**src/rtl/uncache_store_axi_bridge.sv**
```systemverilog
// uncache_store_axi_bridge: drains uncached store-buffer head entries as
// single-beat AXI writes (AW/W/B), one write outstanding at a time.
// Optional build macro UCS_TIMEOUT_EN adds a watchdog that abandons a write
// stuck in SEND or RESP for TIMEOUT_CYC cycles.
module uncache_store_axi_bridge #(
    parameter int ID_W        = 4,
    parameter int TIMEOUT_CYC = 255
) (
    input  logic            clk,
    input  logic            rst_,
    input  logic [31:0]     sb_addr,
    input  logic [31:0]     sb_data,
    input  logic [3:0]      sb_rwen,
    input  logic            sb_uncache,
    output logic            ucs_busy,
    output logic [ID_W-1:0] awid,
    output logic [31:0]     awaddr,
    output logic [7:0]      awlen,
    output logic [2:0]      awsize,
    output logic [1:0]      awburst,
    output logic            awvalid,
    input  logic            awready,
    output logic [31:0]     wdata,
    output logic [3:0]      wstrb,
    output logic            wlast,
    output logic            wvalid,
    input  logic            wready,
    input  logic            bvalid,
    input  logic [1:0]      bresp,
    output logic            bready,
    output logic            ucs_err
);

    typedef enum logic [1:0] {IDLE, SEND, RESP} state_t;

    typedef struct packed {
        logic [31:0] addr;
        logic [31:0] data;
        logic [3:0]  strb;
        logic [2:0]  size;
    } req_t;

    state_t state;
    req_t   req;

    // Transfer size from the byte-enable pattern; irregular masks go out as
    // a full word and rely on wstrb to select the bytes.
    function automatic logic [2:0] size_of(input logic [3:0] rwen);
        case (rwen)
            4'b0001, 4'b0010, 4'b0100, 4'b1000: size_of = 3'd0;
            4'b0011, 4'b1100:                   size_of = 3'd1;
            default:                            size_of = 3'd2;
        endcase
    endfunction

    // Fixed single-beat INCR burst, ID 0
    assign awid    = '0;
    assign awlen   = 8'd0;
    assign awburst = 2'b01;
    assign wlast   = 1'b1;
    assign awaddr  = req.addr;
    assign awsize  = req.size;
    assign wdata   = req.data;
    assign wstrb   = req.strb;

    // A channel is finished once its valid has dropped or its handshake is
    // completing this cycle.
    logic aw_ok, w_ok, send_done, tmo_hit;
    assign aw_ok     = !awvalid || awready;
    assign w_ok      = !wvalid  || wready;
    assign send_done = aw_ok && w_ok;

`ifdef UCS_TIMEOUT_EN
    localparam int TMO_W = ($clog2(TIMEOUT_CYC + 1) > 8) ? $clog2(TIMEOUT_CYC + 1) : 8;
    logic [TMO_W-1:0] tmo_cnt;

    // Watchdog counter restarts on entry to SEND and to RESP
    always_ff @(posedge clk or negedge rst_) begin
        if (!rst_)
            tmo_cnt <= '0;
        else if (state == IDLE || (state == SEND && send_done))
            tmo_cnt <= '0;
        else
            tmo_cnt <= tmo_cnt + 1'b1;
    end

    assign tmo_hit = (state != IDLE) && (tmo_cnt == TMO_W'(TIMEOUT_CYC));
`else
    assign tmo_hit = 1'b0;
`endif

    // Main FSM: accept, run AW and W independently, wait for B
    always_ff @(posedge clk or negedge rst_) begin
        if (!rst_) begin
            state    <= IDLE;
            req      <= '0;
            awvalid  <= 1'b0;
            wvalid   <= 1'b0;
            bready   <= 1'b0;
            ucs_busy <= 1'b0;
            ucs_err  <= 1'b0;
        end else begin
            ucs_err <= 1'b0;
            case (state)
                IDLE: begin
                    // zero-mask uncached entries are popped by the buffer and dropped here
                    if (sb_uncache && sb_rwen != 4'b0000) begin
                        req      <= '{addr: sb_addr, data: sb_data, strb: sb_rwen,
                                      size: size_of(sb_rwen)};
                        awvalid  <= 1'b1;
                        wvalid   <= 1'b1;
                        ucs_busy <= 1'b1;
                        state    <= SEND;
                    end
                end
                SEND: begin
                    if (awvalid && awready) awvalid <= 1'b0;
                    if (wvalid && wready)   wvalid  <= 1'b0;
                    if (send_done) begin
                        bready <= 1'b1;
                        state  <= RESP;
                    end
                end
                RESP: begin
                    if (bvalid) begin
                        bready   <= 1'b0;
                        ucs_busy <= 1'b0;
                        ucs_err  <= (bresp != 2'b00);
                        state    <= IDLE;
                    end
                end
                default: state <= IDLE;
            endcase
            // watchdog abandons the write; later assignments take priority
            if (tmo_hit) begin
                awvalid  <= 1'b0;
                wvalid   <= 1'b0;
                bready   <= 1'b0;
                ucs_busy <= 1'b0;
                ucs_err  <= 1'b1;
                state    <= IDLE;
            end
        end
    end

endmodule
```
**config.mk**
```make
export PLATFORM = ihp-sg13g2
export DESIGN_NAME = uncache_store_axi_bridge
export DESIGN_NICKNAME = d
export VERILOG_FILES = /design/src/rtl/uncache_store_axi_bridge.sv
export SDC_FILE = /design/constraint.sdc
export NUM_CORES = 1
export LEC_CHECK = 0
export ABC_AREA = 1
export BUFFER_PORTS_ARGS = -buffer_cell sg13g2_buf_2
export CORE_MARGIN = 20
export CORE_UTILIZATION = 40
export CTS_BUF_LIST = sg13g2_buf_8
export CTS_CLUSTER_DIAMETER = 80
export DETAILED_ROUTE_END_ITERATION = 6
export GPL_ROUTABILITY_DRIVEN = 0
export PLACE_DENSITY = 0.68
export SYNTH_ARGS = -nofsm -noshare
export SYNTH_HDL_FRONTEND = slang
export SYNTH_SLANG_ARGS = --single-unit
```
**constraint.sdc**
```tcl
create_clock -name clk -period 1.2 [get_ports clk]
set_clock_uncertainty 0.05 [all_clocks]
set_input_delay 0.24 -clock clk [delete_from_list [all_inputs] [get_ports clk]]
set_output_delay 0.24 -clock clk [all_outputs]
set_load 0.1 [all_outputs]
```
**ihp-sg13g2_excerpts/config.mk**
```make
# Some lines of ihp-sg13g2/config.mk
# The design's config.mk overrides what is set with ?=.
export DONT_USE_CELLS += \
sg13g2_lgcp_1 \
sg13g2_sighold \
sg13g2_slgcp_1 \
sg13g2_dfrbp_2
export CORE_MARGIN ?= 17.5
export PLACE_DENSITY ?= 0.65
export MIN_ROUTING_LAYER    ?= Metal2
export MAX_ROUTING_LAYER    ?= Metal5
```
**ihp-sg13g2_excerpts/tech.lef**
```lef
# Some lines of ihp-sg13g2/lef/sg13g2_tech.lef
LAYER Metal2
  TYPE ROUTING ;
  DIRECTION VERTICAL ;
  PITCH 0.48 ;
  WIDTH 0.20 ;
END Metal2
LAYER Metal3
  TYPE ROUTING ;
  DIRECTION HORIZONTAL ;
  PITCH 0.42 ;
  WIDTH 0.20 ;
END Metal3
LAYER Metal4
  TYPE ROUTING ;
  DIRECTION VERTICAL ;
  PITCH 0.48 ;
  WIDTH 0.20 ;
END Metal4
LAYER Metal5
  TYPE ROUTING ;
  DIRECTION HORIZONTAL ;
  PITCH 0.42 ;
  WIDTH 0.20 ;
END Metal5
# Some lines of ihp-sg13g2/lef/sg13g2_stdcell.lef
SITE CoreSite
  CLASS CORE ;
  SIZE 0.48 BY 3.78 ;
END CoreSite
```
**ihp-sg13g2_excerpts/setRC.tcl**
```tcl
# Some lines of ihp-sg13g2/setRC.tcl
# kohm/um and pF/um, for estimates until the routed wires are extracted.
set_layer_rc -layer Metal2 -resistance 2.53519E-03 -capacitance 1.69121E-04
set_layer_rc -layer Metal3 -resistance 1.54329E-03 -capacitance 1.82832E-04
set_layer_rc -layer Metal4 -resistance 6.31424E-04 -capacitance 1.66454E-04
set_layer_rc -layer Metal5 -resistance 6.84051E-04 -capacitance 8.57431E-05
set_wire_rc -signal -resistance 2.07259E-03 -capacitance 1.73072E-04
set_wire_rc -clock -resistance 2.48603E-03 -capacitance 1.44812E-04
```
**ihp-sg13g2_excerpts/cells.lib**
```liberty
/* An excerpt, not the whole library; the values are those that the flow read. Cells: for some kinds
   of gate, the type with the most instances after synthesis of run 1. It also covers part of the
   worst setup path after synthesis of run 1. Some of that path's arcs have their delay table, with
   only the index points near the path's slews and loads. The other tables are samples, cut to their
   first index points. Everything else is left out. */
/* ihp-sg13g2/lib/sg13g2_stdcell_typ_1p20V_25C.lib */
library (sg13g2_stdcell_typ_1p20V_25C) {
  delay_model : table_lookup;
  capacitive_load_unit (1,pf);
  leakage_power_unit : "1pW";
  time_unit : "1ns";
  voltage_unit : "1V";
  nom_temperature : 25;
  nom_voltage : 1.2;
  operating_conditions (sg13g2_stdcell_typ_1p20V_25C) {
    process : 1;
    temperature : 25;
    voltage : 1.2;
  }
  power_lut_template (POWER_7x7ds1) {
    variable_1 : input_transition_time;
    variable_2 : total_output_net_capacitance;
  }
  lu_table_template (TIMING_DELAY_7x7ds1) {
    variable_1 : input_net_transition;
    variable_2 : total_output_net_capacitance;
  }
  power_lut_template (passive_POWER_7x1ds1) {
    variable_1 : input_transition_time;
  }
  cell (sg13g2_buf_1) {
    area : 7.2576;
    cell_leakage_power : 110.317;
    pin (X) {
      direction : "output";
      function : "A";
    }
    pin (A) {
      direction : "input";
      capacitance : 0.00226339;
    }
  }
  cell (sg13g2_buf_16) {
    area : 45.36;
    pin (X) {
      direction : "output";
      function : "A";
      timing () {
        related_pin : "A";
        timing_sense : positive_unate;
        timing_type : combinational;
        cell_fall (TIMING_DELAY_7x7ds1) {
          index_1 ("0.0186, 0.0966, 0.174");
          index_2 ("0.001, 0.3744");
          values ( \
            "0.0631229, 0.12956", \
            "0.100157, 0.167888", \
            "0.124746, 0.194519" \
          );
        }
      }
    }
    pin (A) {
      direction : "input";
      capacitance : 0.0170499;
    }
  }
  cell (sg13g2_buf_4) {
    area : 14.5152;
    pin (X) {
      direction : "output";
      function : "A";
      timing () {
        related_pin : "A";
        timing_sense : positive_unate;
        timing_type : combinational;
        cell_rise (TIMING_DELAY_7x7ds1) {
          index_1 ("0.0186, 0.0966, 0.174");
          index_2 ("0.001, 0.0936");
          values ( \
            "0.0708627, 0.146472", \
            "0.112562, 0.189354", \
            "0.142069, 0.221334" \
          );
        }
      }
    }
    pin (A) {
      direction : "input";
      capacitance : 0.00370215;
    }
  }
  cell (sg13g2_buf_8) {
    area : 23.5872;
    pin (X) {
      direction : "output";
      function : "A";
      timing () {
        related_pin : "A";
        timing_sense : positive_unate;
        timing_type : combinational;
        cell_fall (TIMING_DELAY_7x7ds1) {
          index_1 ("0.0186, 0.0966");
          index_2 ("0.001, 0.1872");
          values ( \
            "0.0630408, 0.128584", \
            "0.100198, 0.166951" \
          );
        }
      }
    }
    pin (A) {
      direction : "input";
      capacitance : 0.00856578;
    }
  }
  cell (sg13g2_dfrbpq_1) {
    area : 48.9888;
    cell_leakage_power : 510.516;
    pin (Q) {
      direction : "output";
      function : "IQ";
    }
    pin (CLK) {
      direction : "input";
      capacitance : 0.00276968;
      internal_power () {
        rise_power (passive_POWER_7x1ds1) {
          index_1 ("0.0186, 0.0966");
          values ( \
            "0.0110468, 0.0106605" \
          );
        }
      }
    }
    pin (D) {
      direction : "input";
      capacitance : 0.00141962;
    }
    pin (RESET_B) {
      direction : "input";
      capacitance : 0.00508666;
    }
    ff (IQ,IQN) {
      clear : "RESET_B'";
      clocked_on : "CLK";
      next_state : "D";
    }
  }
  cell (sg13g2_inv_1) {
    area : 5.4432;
    cell_leakage_power : 63.0032;
    pin (Y) {
      direction : "output";
      function : "!(A)";
    }
    pin (A) {
      direction : "input";
      capacitance : 0.00286745;
    }
  }
  cell (sg13g2_inv_2) {
    area : 7.2576;
    pin (Y) {
      direction : "output";
      function : "!(A)";
      timing () {
        related_pin : "A";
        timing_sense : negative_unate;
        timing_type : combinational;
        cell_fall (TIMING_DELAY_7x7ds1) {
          index_1 ("0.0186, 0.0966");
          index_2 ("0.001, 0.0468");
          values ( \
            "0.0173028, 0.0716669", \
            "0.0342181, 0.117249" \
          );
        }
      }
    }
    pin (A) {
      direction : "input";
      capacitance : 0.00567488;
    }
  }
  cell (sg13g2_nand2_2) {
    area : 10.8864;
    cell_leakage_power : 160.595;
    pin (Y) {
      direction : "output";
      function : "!(A*B)";
      timing () {
        related_pin : "B";
        timing_sense : negative_unate;
        timing_type : combinational;
        cell_fall (TIMING_DELAY_7x7ds1) {
          index_1 ("0.0186, 0.0966");
          index_2 ("0.001, 0.0468, 0.078");
          values ( \
            "0.0335398, 0.133185, 0.199677", \
            "0.0573555, 0.170153, 0.237361" \
          );
        }
      }
      internal_power () {
        related_pin : "B";
        rise_power (POWER_7x7ds1) {
          index_1 ("0.0186, 0.0966, 0.174");
          index_2 ("0.001, 0.0468, 0.078");
          values ( \
            "0.0038376, 0.00416932, 0.00411242", \
            "0.00355756, 0.00389618, 0.0039378", \
            "0.00382455, 0.003821, 0.00387565" \
          );
        }
      }
    }
    pin (A) {
      direction : "input";
      capacitance : 0.00559162;
    }
    pin (B) {
      direction : "input";
      capacitance : 0.00571313;
    }
  }
  cell (sg13g2_nor3_2) {
    area : 16.3296;
    pin (Y) {
      direction : "output";
      function : "!(A+B+C)";
      timing () {
        related_pin : "C";
        timing_sense : negative_unate;
        timing_type : combinational;
        cell_rise (TIMING_DELAY_7x7ds1) {
          index_1 ("0.0186, 0.0966");
          index_2 ("0.001, 0.0468, 0.078");
          values ( \
            "0.0462979, 0.253526, 0.390759", \
            "0.0695274, 0.282839, 0.420789" \
          );
        }
      }
    }
    pin (A) {
      direction : "input";
      capacitance : 0.00575969;
    }
    pin (B) {
      direction : "input";
      capacitance : 0.0057518;
    }
    pin (C) {
      direction : "input";
      capacitance : 0.00557185;
    }
  }
}
```
Word-level counts from Yosys, hierarchy flattened
Index checks and enable logic that the tools add are counted.

cells by class
  mux-type cells = 16
  equal/unequal tests = 13
  reduce and logical (&&, ||, !) cells = 22

operator list
  operator            number
  $reduce_and 3->1    5
  $ne 2x2->1 const B  5
  $eq 4x2->1 const B  2
  $eq 4x4->1 const B  2
  $pmux 1 s2          4
  $reduce_bool 2->1   4
  $mux 1              7
  $mux 2              3
  $pmux 2 s3          1
  $eq 4x1->1 const B  1
  $eq 4x3->1 const B  1
  $logic_and 1x1->1   4
  $pmux 2 s2          1
  $reduce_bool 4->1   1
  $reduce_or 4->1     1
  $eq 2x1->1 const B  1
  $eq 2x2->1 const B  1
  $logic_not 1->1     2
  $logic_not 2->1     1
  $logic_or 1x1->1    2
  $reduce_and 2->1    1
  $reduce_or 2->1     1

storage, ports and cells
  flip-flop bits (word level) = 78
  bits of input ports = 76
  word-level logic and storage cells = 61
  output and inout port bits = 91

Logic depth before layout (Yosys ltp)
Gate-level depths: netlist of run 1.

  word-level depth = 5
  mapped depth = 8

Least setup slack after synthesis of run 1
Ideal clock, no wire load.

  kind = input to register
  start point = input port sb_uncache
  end point = register req (netlist bit awaddr[0])
  arrival = 0.779 ns
  path slack = 0.251 ns
  stages = 8
  library setup time = 0.121 ns
  path through = inv_2 -> nor3_2 -> buf_4 -> nand2_2 -> buf_8 -> buf_16 -> nand2_2 -> nand2_2

between the ends
  cells in the longest elaborated chain, start to end = 2

RTL lines
  item                               line  RTL
  from (decl)                        14    input logic sb_uncache,
  $logic_and 1x1->1                  107   if (sb_uncache && sb_rwen != 4'b0000) begin
  $reduce_and 2->1 (no source line)  --
  to (signal assigned)               108   req <= '{addr: sb_addr, data: sb_data, strb: sb_rwen,
  to (decl)                          44    req_t req;

Every way passes these cells.
A chain may end at the register's enable or synchronous reset.

Worst setup path after layout of run 1
  start point = register state[1]
  end point = register req (netlist bit wstrb[2])

between the ends
  cells in the longest elaborated chain, start to end = 2

RTL lines
  item                               line  RTL
  from (decl)                        43    state_t state;
  from (signal assigned)             95    state <= IDLE;
  from (signal assigned)             113   state <= SEND;
  from (signal assigned)             121   state <= RESP;
  $logic_not 2->1                    104   case (state)
  $reduce_and 2->1 (no source line)  --

Every way passes these cells.

The excerpt's cells in the synthesized netlist of run 1
instances and area
  cell type         number  total area (um^2)
  nand2_2           121     1317.3
  dfrbpq_1          77      3772.1
  buf_1             22      159.7
  buf_16            6       272.2
  inv_1             6       32.7
  buf_8             3       70.8
  nor3_2            1       16.3
  buf_4             1       14.5
  inv_2             1       7.3
  other types (10)  129     1097.7
  total             367     6760.5

Worst setup path after synthesis of run 1, arc by arc
Ideal clock, no wire load.

start of the path
  kind = input to register
  arrival at the input port = 0.2400 ns

arcs
  cell type  timing arc  edge in and out  input slew (ns)  output load (pF)  arc delay (ns)
  inv_2      A to Y      rise to fall     0.0000           0.0054            0.0178
  nor3_2     C to Y      fall to rise     0.0115           0.0039            0.0571
  buf_4      A to X      rise to rise     0.0634           0.0280            0.1170
  nand2_2    B to Y      rise to fall     0.0462           0.0110            0.0648
  buf_8      A to X      fall to fall     0.0509           0.1120            0.1178
  buf_16     A to X      fall to fall     0.0574           0.0550            0.0912
  nand2_2    A to Y      fall to rise     0.0274           0.0057            0.0296
  nand2_2    A to Y      rise to fall     0.0729           0.0014            0.0434

at the end point
  arrival = 0.7787 ns
  data required time = 1.0294 ns
  path slack = 0.2507 ns

==> results list, run 1 <==
* Kind of path behind the tightest hold check: input pin to flip-flop
- Setup repair after global routing missed its margin: false
* Run status: finished with violations
- TritonCTS built the clock tree.
- In this run the deepest clock path goes through 2 buffers.
- Number of max-fanout violations in the final report: 1
- The floorplan step set the die height to 170 um.
- The path with the worst hold slack has its endpoint at state[1].
- CTS Sinks: 77
- For this design the static power due to leakage is 535 nW.
- Setup slack on the critical path of the routed design comes to 151 ps.
- Area Growth Syn to Fin: 28.0%
* Total half-perimeter wirelength after legalization and detailed placement: 12,500 um
- The routed layout has 2,909 vias.
* Path depth of the worst reg2reg path: 5
- The checks that failed: fanout limit.
* Starting Density: 0.418
- The share of synthesized area in the top cell type comes to 0.558.
* Post-Syn Instances: 367
* Num ports: 167
- In this run the critical register-to-register path is launched from state[1].
- The hold violation total from the final report was 0.
- After the last flow step, the layout net total stands at 641.
* Count of distinct cell types in the synthesized netlist: 19
- Initial antenna violation count: 0
- The critical path is of the flip-flop to flip-flop type.
- All-Layer GR Usage: 0.0716
* Avg Synthesized Cell Area: 18.4 um^2
- The die covers 28,900 um^2.
* Final worst path period share: 0.874
- Area of combinational cells with multiple inputs: 2340 um^2
- Number of fillers in the final layout: 904
- Summed over all layers, the global routing overflow is 0.
* Hold-critical path depth: 2
- Timing analysis after detailed placement gives a worst setup slack of -25.5 ps.
- Clock insertion delay at the later pin of the skew report: 220 ps
* Clock edge transition at the registers on the reported setup and hold paths: 30 ps
- Number of max-cap violations: 0
- The design received a total of 0 well taps at floorplan.
- The die is 170 um wide.
- Metal4 wire length: 67 um
- H-tree lvl count: 4
- After detailed placement, the design holds a cell count of 546.
* Reg area: 3770 um^2
* Metal3 wire length: 7180 um
- After synthesis the netlist holds a flip-flop and latch count of 77.
- The detail route stage leaves a number of antenna-violating nets equal to 0.
- Entering global routing, the biggest net connects 17 pins.
- For this run, the number of Yosys warnings is 1.
- By area the synthesized netlist is led by dfrbpq_1 (56%), nand2_2 (19%), nand3_1 (9.5%), buf_16 (4.0%), nand2_1 (3.8%).
- The worst-case IR drop observed on VDD is 44.6 mV.
- Count of cells resized by post-cts repair: 0
* Cell area after synthesis: 6760 um^2
- In this run, the number of DRC markers left after iteration 0 of detailed routing was 96.
- Total inserted antenna cells: 0
- The final layout contains routed wiring with a total length of 15,100 um.
- Reg-to-reg endpoint: wstrb[2]
* Number of buffers added by the clock tree synthesis step: 17
* Remaining design rule violation count: 0
- Input and output buffers added on the ports amount to 150.
- First-pass GRT wire length: 22,600 um
- Worst path arrival time: 1110 ps
- Sequential share of the synthesized area: 0.558
- Of the cells placed in the final design, the portion with a size suffix greater than 1 is 0.560.
- The final max-slew violation count is 0.
- In this run the core area contains 33 standard-cell rows.
- Post-synth top area cell: dfrbpq_1
- For this run, the number of standard cells in the final layout without fillers is 566.
- After detailed routing, the average wire length per cell comes to 26.6 um.
- After clock tree synthesis, the flow added hold-fix buffers numbering 0.
* Setup fix buffers added after clock tree synthesis: 0
- Vias in the first global route: 3,215
- Largest driver fanout on the critical path: 7
* Cell area power density: 1660 nW/um^2
- The worst hold path begins at bvalid.
* Critical Path Source Type: flip-flop
* Upper clock frequency limit: 0.954 GHz
* Kind of end point of the critical path: flip-flop
- Internal reg-to-reg setup slack: 150 ps
* Data required, critical path: 1260 ps
- Routed length on Metal2: 7800 um
* DRT Pass-1 Iters: 4
- Mean number of vias per cell: 5.14
* Placeable Area: 16,200 um^2
- Measured against its own limit, the worst slew margin works out to 0.906.
- Setup violations remaining at the end of the flow were counted as 0.
- Slew at the pin closest to its max-slew limit: 236 ps
- Final hold analysis gives a worst-case slack of 131 ps.
- Minimum period implied by the final worst setup slack: 1050 ps
* CTS Root Cell: buf_8
[synthesized netlist by cell type]
library cell  instances
and2_1                1
buf_1                22
buf_16                6
buf_2                 8
buf_4                 1
buf_8                 3
dfrbpq_1             77
inv_1                 6
inv_2                 1
nand2_1              35
nand2_2             121
nand2b_1              1
nand3_1              71
nor2_1                5
nor2_2                2
nor3_2                1
o21ai_1               4
tiehi                 1
tielo                 1
[cell families (layout without fill, tap and decap cells)]
group                  count (synthesis)  in the layout  share of synthesized area
buffers and inverters                 47            232                     0.0931
DFF                                   77             77                      0.558
AOI/OAI and AO/OA                      4              4                    0.00537
and+or+nand+nor                      237            237                      0.341
other                                  2             16                    0.00215
[cell usage in the layout (no fill, tap or decap)]
cell | netlist | routed
buf_2 | 8 | 161
nand2_2 | 121 | 121
dfrbpq_1 | 77 | 77
nand3_1 | 71 | 71
nand2_1 | 35 | 35
buf_1 | 22 | 30
buf_8 | 3 | 26
tielo | 1 | 14
inv_1 | 6 | 9
nor2_1 | 5 | 5
buf_4 | 1 | 5
o21ai_1 | 4 | 4
nor2_2 | 2 | 2
tiehi | 1 | 2
inv_2 | 1 | 1
nor3_2 | 1 | 1
and2_1 | 1 | 1
nand2b_1 | 1 | 1
[how the worst max path moves through the flow]
| stage | depth (start not counted) | end | start |
|---|---|---|---|
| global placement | 7 | wstrb[1] | sb_uncache |
| CTS | 5 | wdata[12] | state[1] |
| detailed placement | 7 | wdata[12] | sb_uncache |
| finish | 5 | wstrb[2] | state[1] |
| global route | 5 | awaddr[28] | state[1] |
| floorplan | 8 | awaddr[0] | sb_uncache |
[worst max-delay path, stage by stage, from the launching register on]
cell and delay [ps]:
dfrbpq_1 200, nor3_2 160, buf_2 170, buf_1 160
nand3_1 140, nand2_2 50
[power breakdown]
part | switching, mW | internal (mW) | total (mW)
clock | 0.667 | 1.04 | 1.70
combinational | 5.44 | 1.58 | 7.03
sequential | 0.483 | 5.13 | 5.61
total | 6.59 | 7.75 | 14.3
[sequential cells by signal, summed over array words and instances, names as in the netlist]
signal	count
ucs_err	1
bready	1
ucs_busy	1
awvalid	1
state	2
wvalid	1
awaddr	32
wdata	32
wstrb	4
awsize	2
[through the flow]
stage                     TNS (ps)  power [mW]   util  area [um^2]
after floorplan                  0        11.4      -         6860
after global placement        -235        12.7  0.509         8230
after detailed placement      -113        12.7  0.509         8230
after CTS                        0        14.5  0.535         8650
after global routing             0        14.9  0.535         8650
final                            0        14.3  0.535         8650
[cell type report]
cell class | instances | share of cell area
Multi-Input combinational cell | 241 | 0.271
Sequential cell | 77 | 0.436
Clock inverter | 3 | 0.00189
Inverter | 7 | 0.00461
Clock buffer | 17 | 0.0463
Timing Repair Buffer | 205 | 0.227
Tie cell | 16 | 0.0134
[per-layer routing]
metal | up-vias | part of all wire | GRT usage
Metal5 | - | 0 | 0
Metal4 | 0 | 0.0045 | 0
Metal3 | 18 | 0.48 | 0.121
Metal2 | 1290 | 0.52 | 0.171
Metal1 | 1601 | - | -
No activity file was read; power rests on OpenSTA's default activity.
==> inputs of run 2 (changes only) <==
Settings changed: REMOVE_ABC_BUFFERS set to 1, SLEW_MARGIN set to 20.
==> results list, run 2 (synthesis gave the netlist of run 1 again) <==
- First-pass GRT wire length: 22,900 um (+1.1%)
* Placeable Area: 16,200 um^2 (unchanged)
* Cell area power density: 1650 nW/um^2 (-0.49%)
- Starting Density: 0.418 (unchanged)
* Via count: 2,912 (+0.10%)
- Mean number of vias per cell: 5.09 (-0.95%)
* Upper clock frequency limit: 0.922 GHz (-3.3%)
- Remaining design rule violation count: 0 (unchanged)
- Kind of end point of the critical path: flip-flop
* Number of fillers in the final layout: 944 (+4.4%)
- The TritonCTS sink count came to 77 (unchanged).
- The combined flip-flop and latch cell area came to 3770 um^2 (unchanged).
- The critical path in this run is classified as flip-flop to flip-flop.
- TritonCTS built the clock tree.
- The inserted tap cell count is 0 (unchanged).
- The number of nets still failing antenna checks after routing was 0 (unchanged).
- The hold violation total from the final report came to 0 (unchanged).
- The worst setup path is launched from a flip-flop.
* Setup fix buffers added after clock tree synthesis: 0 (unchanged)
- The placed wire-length estimate was 12,500 um (+0.55%).
- Number of max-cap violations: 0 (unchanged)
* Area Growth Syn to Fin: 27.9% (about the same)
- Data required, critical path: 1250 ps (about the same)
- The maximum resistive drop on vdd is 36.1 mV (-19%).
- Total inserted antenna cells: 0 (unchanged)
- The clock edge transition at the registers on the reported setup and hold paths came to 30 ps (about the same).
- The global routing usage summed across all routing layers was 0.0717 (+0.000138).
- Final worst path period share: 0.904 (+0.0301)
- Violations in the final reports: fanout limit
* Slew margin rel.: 0.908 (+0.00155)
- Share of cells above drive strength 1: 0.556 (-0.00413)
- Most common library cell in the layout ignoring fill and taps: buf_2
* Vias in the first global route: 3,307 (+2.9%)
- Slew at the pin closest to its max-slew limit: 232 ps (-3.88 ps)
- The net total in the final layout is 647 (+0.94%).
- The path class of the tightest hold or removal check is input pin to flip-flop.
- The deepest clock path buffer count came to 2 (unchanged).
- Number of buffers added by the clock tree synthesis step: 17 (unchanged)
* Commonest cells after routing, fill and taps aside: buf_2 (166), nand2_2 (121), dfrbpq_1 (77), nand3_1 (71)
* Static leakage power: 528 nW (-1.4%)
* Maximum number of pins on one net before global-route repair: 17 (unchanged)
- Port Buf Inserts: 150 (unchanged)
- Finished Core Util: 0.535 (about the same)
- The total iterations of the first detailed-routing run came to 4 (unchanged).
- The total of endpoints with negative setup slack in the final report was 0 (unchanged).
* Overall die height: 170 um (unchanged)
- The run finished, with violations left.
* Drt initial violations: 79 (-18%)
- Num ports: 167 (unchanged)
- The arrival time of the worst setup path was 1140 ps (+30 ps).
- The post-cts sizing count came to 0 (unchanged).
* Horizontal die dimension: 170 um (unchanged)
* CTS Hold Buffers Added: 0 (unchanged)
- The highest fanout seen on the critical path came to 8 (+1).
* Number of max-fanout violations in the final report: 1 (unchanged)
- The time the final worst path needs with I/O delays and setup came to 1080 ps (+36.2 ps).
- GR Overflow Total: 0 (unchanged)
* Routed WL: 15,100 um (about the same)
- Initial antenna violation count: 0 (unchanged)
- Site row count: 33 (unchanged)
- The final max-slew violation count is 0 (unchanged).
- The worst hold slack after final layout came to 123 ps (-8.18 ps).
- Setup repair after global routing left no endpoint under its margin.
* Drt wl/cell: 26.3 um (-1.1%)
- Die Footprint: 28,900 um^2 (unchanged)
- Area of combinational cells with multiple inputs: 2340 um^2 (unchanged)
- The tree is rooted in a buf_8.
* H-tree lvl count: 4 (unchanged)
- The clock latency at the later pin of the worst-skew pair came to 220 ps (about the same).
-- run 2: worst paths after layout --
kind,start,to,slack (ps),cells after the start
max,state[1],awaddr[5],120,5
min,bvalid,state[1],120,2
max reg2reg,state[1],awaddr[5],120,5
min reg2reg,awaddr[23],awaddr[23],230,2
max in group asynchronous,rst_,wdata[15],500,3
min in group asynchronous,rst_,awvalid,240,1
-- run 2: layout make-up --
class / count / share of cell area
Sequential cell: 77 / 0.436
Multi-Input combinational cell: 241 / 0.271
Timing Repair Buffer: 211 / 0.227
Clock buffer: 17 / 0.0464
Tie cell: 16 / 0.0134
Inverter: 7 / 0.00462
Clock inverter: 3 / 0.00189
-- run 2: worst max-delay path: stages, from the launching register on --
cell	delay, ps
dfrbpq_1	210
nor3_2	180
buf_2	160
buf_1	180
nand3_1	140
nand2_2	50
-- run 2: power by group --
group	switching [mW]	internal, mW
combinational	5.44	1.52
clock	0.662	1.04
sequential	0.484	5.13
-- run 2: stage by stage --
step	area, um^2	power (mW)	setup TNS, ps	cells	setup WS [ps]
after floorplan	6270	11.0	-135090	341	-1850
after global placement	8230	12.6	0	552	49.6
after detailed placement	8230	12.7	0	552	26.8
after CTS	8650	14.4	0	572	106
after global routing	8650	14.8	0	572	18.2
final	8650	14.3	0	572	115
-- run 2: layer usage --
metal	wire length [um]	track usage
Metal2	8030	0.171
Metal3	6990	0.121
Metal4	33	0
Metal5	0	0
==> inputs of run 3 (changes only) <==
Settings changed: ABC_AREA 1 to unset, PLACE_DENSITY 0.68 to 0.7.
==> results list, run 3 <==
* Largest driver fanout on the critical path: 8 (unchanged)
- The remaining global-route overflow was 0 (unchanged).
* Most common library cell in the layout ignoring fill and taps: buf_2
- Final Cell Area: 7650 um^2 (-12%)
- Library cell with the highest instance count after synthesis: dfrbpq_1
* Chain of cells forming the critical path: nand2b_1 -> nor3_2 -> buf_8 -> buf_4 -> buf_1 -> mux2_1
* Mean number of vias per cell: 5.20 (+2.1%)
* Worst path arrival time: 1200 ps (+60 ps)
- The worst hold slack after final layout is 121 ps (-2.11 ps).
* Crit-path slowest cell: dfrbpq_1
- Compared with the post-synthesis result, the final layout area differs by 30.9%.
- The number of different library cells in the post-synthesis netlist is 24 (+5).
- Drt wl/cell: 30.3 um (+15%)
- Num ports: 167 (unchanged)
* Number of max-fanout violations in the final report: 1 (unchanged)
* Most used standard cells in the synthesized netlist: dfrbpq_1 (77), mux2_1 (66), buf_1 (16), buf_16 (7)
- The time the final worst path needs with I/O delays and setup came to 1140 ps (+60.0 ps).
- Yosys warning count: 1 (unchanged)
- The core footprint is 14,100 um^2 (-13%).
* Cell area power density: 1870 nW/um^2 (+13%)
- The total of endpoints with negative setup slack in the final report came to 0 (unchanged).
- The number of vias in the routed layout is 2,116 (-27%).
- Post-synthesis register bit count: 77 (unchanged)
- Sorting the synthesized cells by area gives the leading types as dfrbpq_1 (65%), mux2_1 (20%), buf_16 (5.4%), buf_1 (2.0%), a21o_1 (0.87%).
* Share of cells above drive strength 1: 0.452 (-0.104)
* Number of hold violations in the final report: 0 (unchanged)
- Path type of the worst setup path: flip-flop to flip-flop
* Final worst path period share: 0.954 (+0.0500)
- CTS Sinks: 77 (unchanged)
- The max-cap violation count is 0 (unchanged).
* Run status: finished with violations
* Number of fillers in the final layout: 750 (-21%)
* Static leakage power: 463 nW (-12%)
* Post-synth top area cell: dfrbpq_1
- The post-synthesis instance area was 5840 um^2 (-14%).
- Drt initial violations: 71 (-10%)
- Highest cell delay on the worst timing path: 200 ps (about the same)
- Setup repair after global routing left no endpoint under its margin.
- The net total in the final layout was 482 (-26%).
- The placed wire-length estimate was 10,300 um (-18%).
* Post-Syn Instances: 209 (-43%)
- Total inserted antenna cells: 0 (unchanged)
- The effective utilization at floorplan is 0.414 (-0.00422).
* Port Buf Inserts: 150 (unchanged)
- The worst setup path is captured at a flip-flop.
* H-tree lvl count: 4 (unchanged)
* Maximum number of pins on one net before global-route repair: 17 (unchanged)
* Max-slew violation total from the final report: 0 (unchanged)
* Clock edge transition at the registers on the reported setup and hold paths: 30 ps (about the same)
- In the layout the commonest cells are buf_2 (153), dfrbpq_1 (77), mux2_1 (66), buf_1 (26), buf_8 (21).
- The maximum resistive drop on vdd is 13.0 mV (-64%).
* First-pass GRT wire length: 18,200 um (-20%)
- Top cell type's share of synthesized area: 0.645 (+0.0875)
- Initial antenna violation count: 0 (unchanged)
* Avg Synthesized Cell Area: 28.0 um^2 (+52%)
- Number of buffers added by the clock tree synthesis step: 17 (unchanged)
- The aggregate negative setup slack is 0 ps (unchanged).
- Maximum buffer depth of the clock tree: 2 (unchanged)
* Upper clock frequency limit: 0.874 GHz (-5.2%)
* Vias in the first global route: 2,428 (-27%)
* Site row count: 31 (-6.1%)
- The total power of the final layout was 14.3 mW (+0.16%).
* Count of inserted tapcells: 0 (unchanged)
* CTS Root Cell: buf_8
- The number of buffers added to fix hold violations after cts came to 0 (unchanged).
- Kind of path behind the tightest hold check: input pin to flip-flop
- Die Footprint: 25,900 um^2 (-10%)
* Internal reg-to-reg setup slack: 60 ps (-60 ps)
- Slew at the pin closest to its max-slew limit: 232 ps (+0.569 ps)
- The fraction of the yosys area taken by sequential cells came to 0.645 (+0.0875).
- STA classifies the critical path startpoint as a flip-flop.
- The horizontal extent of the die came to 161 um (-5.4%).
- All-Layer GR Usage: 0.0656 (-0.00611)
- Overall die height: 161 um (-5.4%)
- Routed WL: 12,300 um (-18%)
- Data required, critical path: 1250 ps (about the same)
- The final reports fail on fanout limit.
* Remaining design rule violation count: 0 (unchanged)
- Slew margin rel.: 0.907 (about the same)
* Cell Area, Placed: 7190 um^2 (-13%)
- TritonCTS built the clock tree.
- For this run, the leading register cell type out of synthesis is dfrbpq_1.
- The number of nets still failing antenna checks after routing was 0 (unchanged).
* DRT Pass-1 Iters: 4 (unchanged)
- Clock insertion delay at the later pin of the skew report: 220 ps (about the same)
[run 3: cell type report]
type                    count  area (um^2)  share of cell area
clock inverters             3         16.3             0.00213
tie cells                  16          116              0.0152
flip-flops and latches     77         3770               0.493
inverters                   3         16.3             0.00213
repair buffers            188         1740               0.228
clock buffers              17          401              0.0524
multi-input cells         103         1580               0.207
[run 3: what timing repair did]
item,CTS,global route
setup buffers,0,2
endpoints found under the setup margin,0,56
gates resized for setup,0,1
endpoints found under the hold margin,0,0
[run 3: path summary, 6_finish.rpt]
kind | start | endpoint | cells past startpoint
setup reg to reg | state[0] | wdata[18] | 6
hold reg to reg | awsize[1] | awsize[1] | 2
setup / recovery | state[0] | wdata[18] | 6
hold / removal | bvalid | state[1] | 2
min in group asynchronous | rst_ | awaddr[17] | 1
max in group asynchronous | rst_ | awaddr[7] | 3
[run 3: kinds of logic after synthesis]
| group | after synthesis | share of synthesized area |
|---|---|---|
| buffers and inverters | 27 | 0.0810 |
| muxes | 68 | 0.212 |
| other | 2 | 0.00248 |
| AOI/OAI and AO/OA | 9 | 0.0165 |
| DFF | 77 | 0.645 |
| and+or+nand+nor | 26 | 0.0428 |
[run 3: stage by stage]
stage / setup WS [ps] / std cells / utilization
finish: 55.3 / 407 / 0.542
global route: 1.68 / 407 / 0.542
CTS: 5.71 / 405 / 0.539
detailed placement: -67.0 / 385 / 0.509
global placement: -30.6 / 385 / 0.509
floorplan: -1400 / 199 / -
[run 3: power breakdown]
part	internal (mW)	switching, mW	total (mW)
registers	5.20	0.400	5.60
logic	1.77	5.23	7.00
clock network	1.04	0.649	1.69
total	8.01	6.28	14.3
[run 3: layer usage]
metal   global-route usage  share of wire  wire length, um
Metal5                   0              0                0
Metal4                   0         0.0024               30
Metal3               0.108           0.46             5650
Metal2               0.161           0.54             6640
[run 3: worst max-delay path, delay by kind of cell (launching register included)]
kind	cells	cell delay, ps
buffers and inverters	3	340
DFF	1	200
muxes	1	190
and+or+nand+nor	2	250
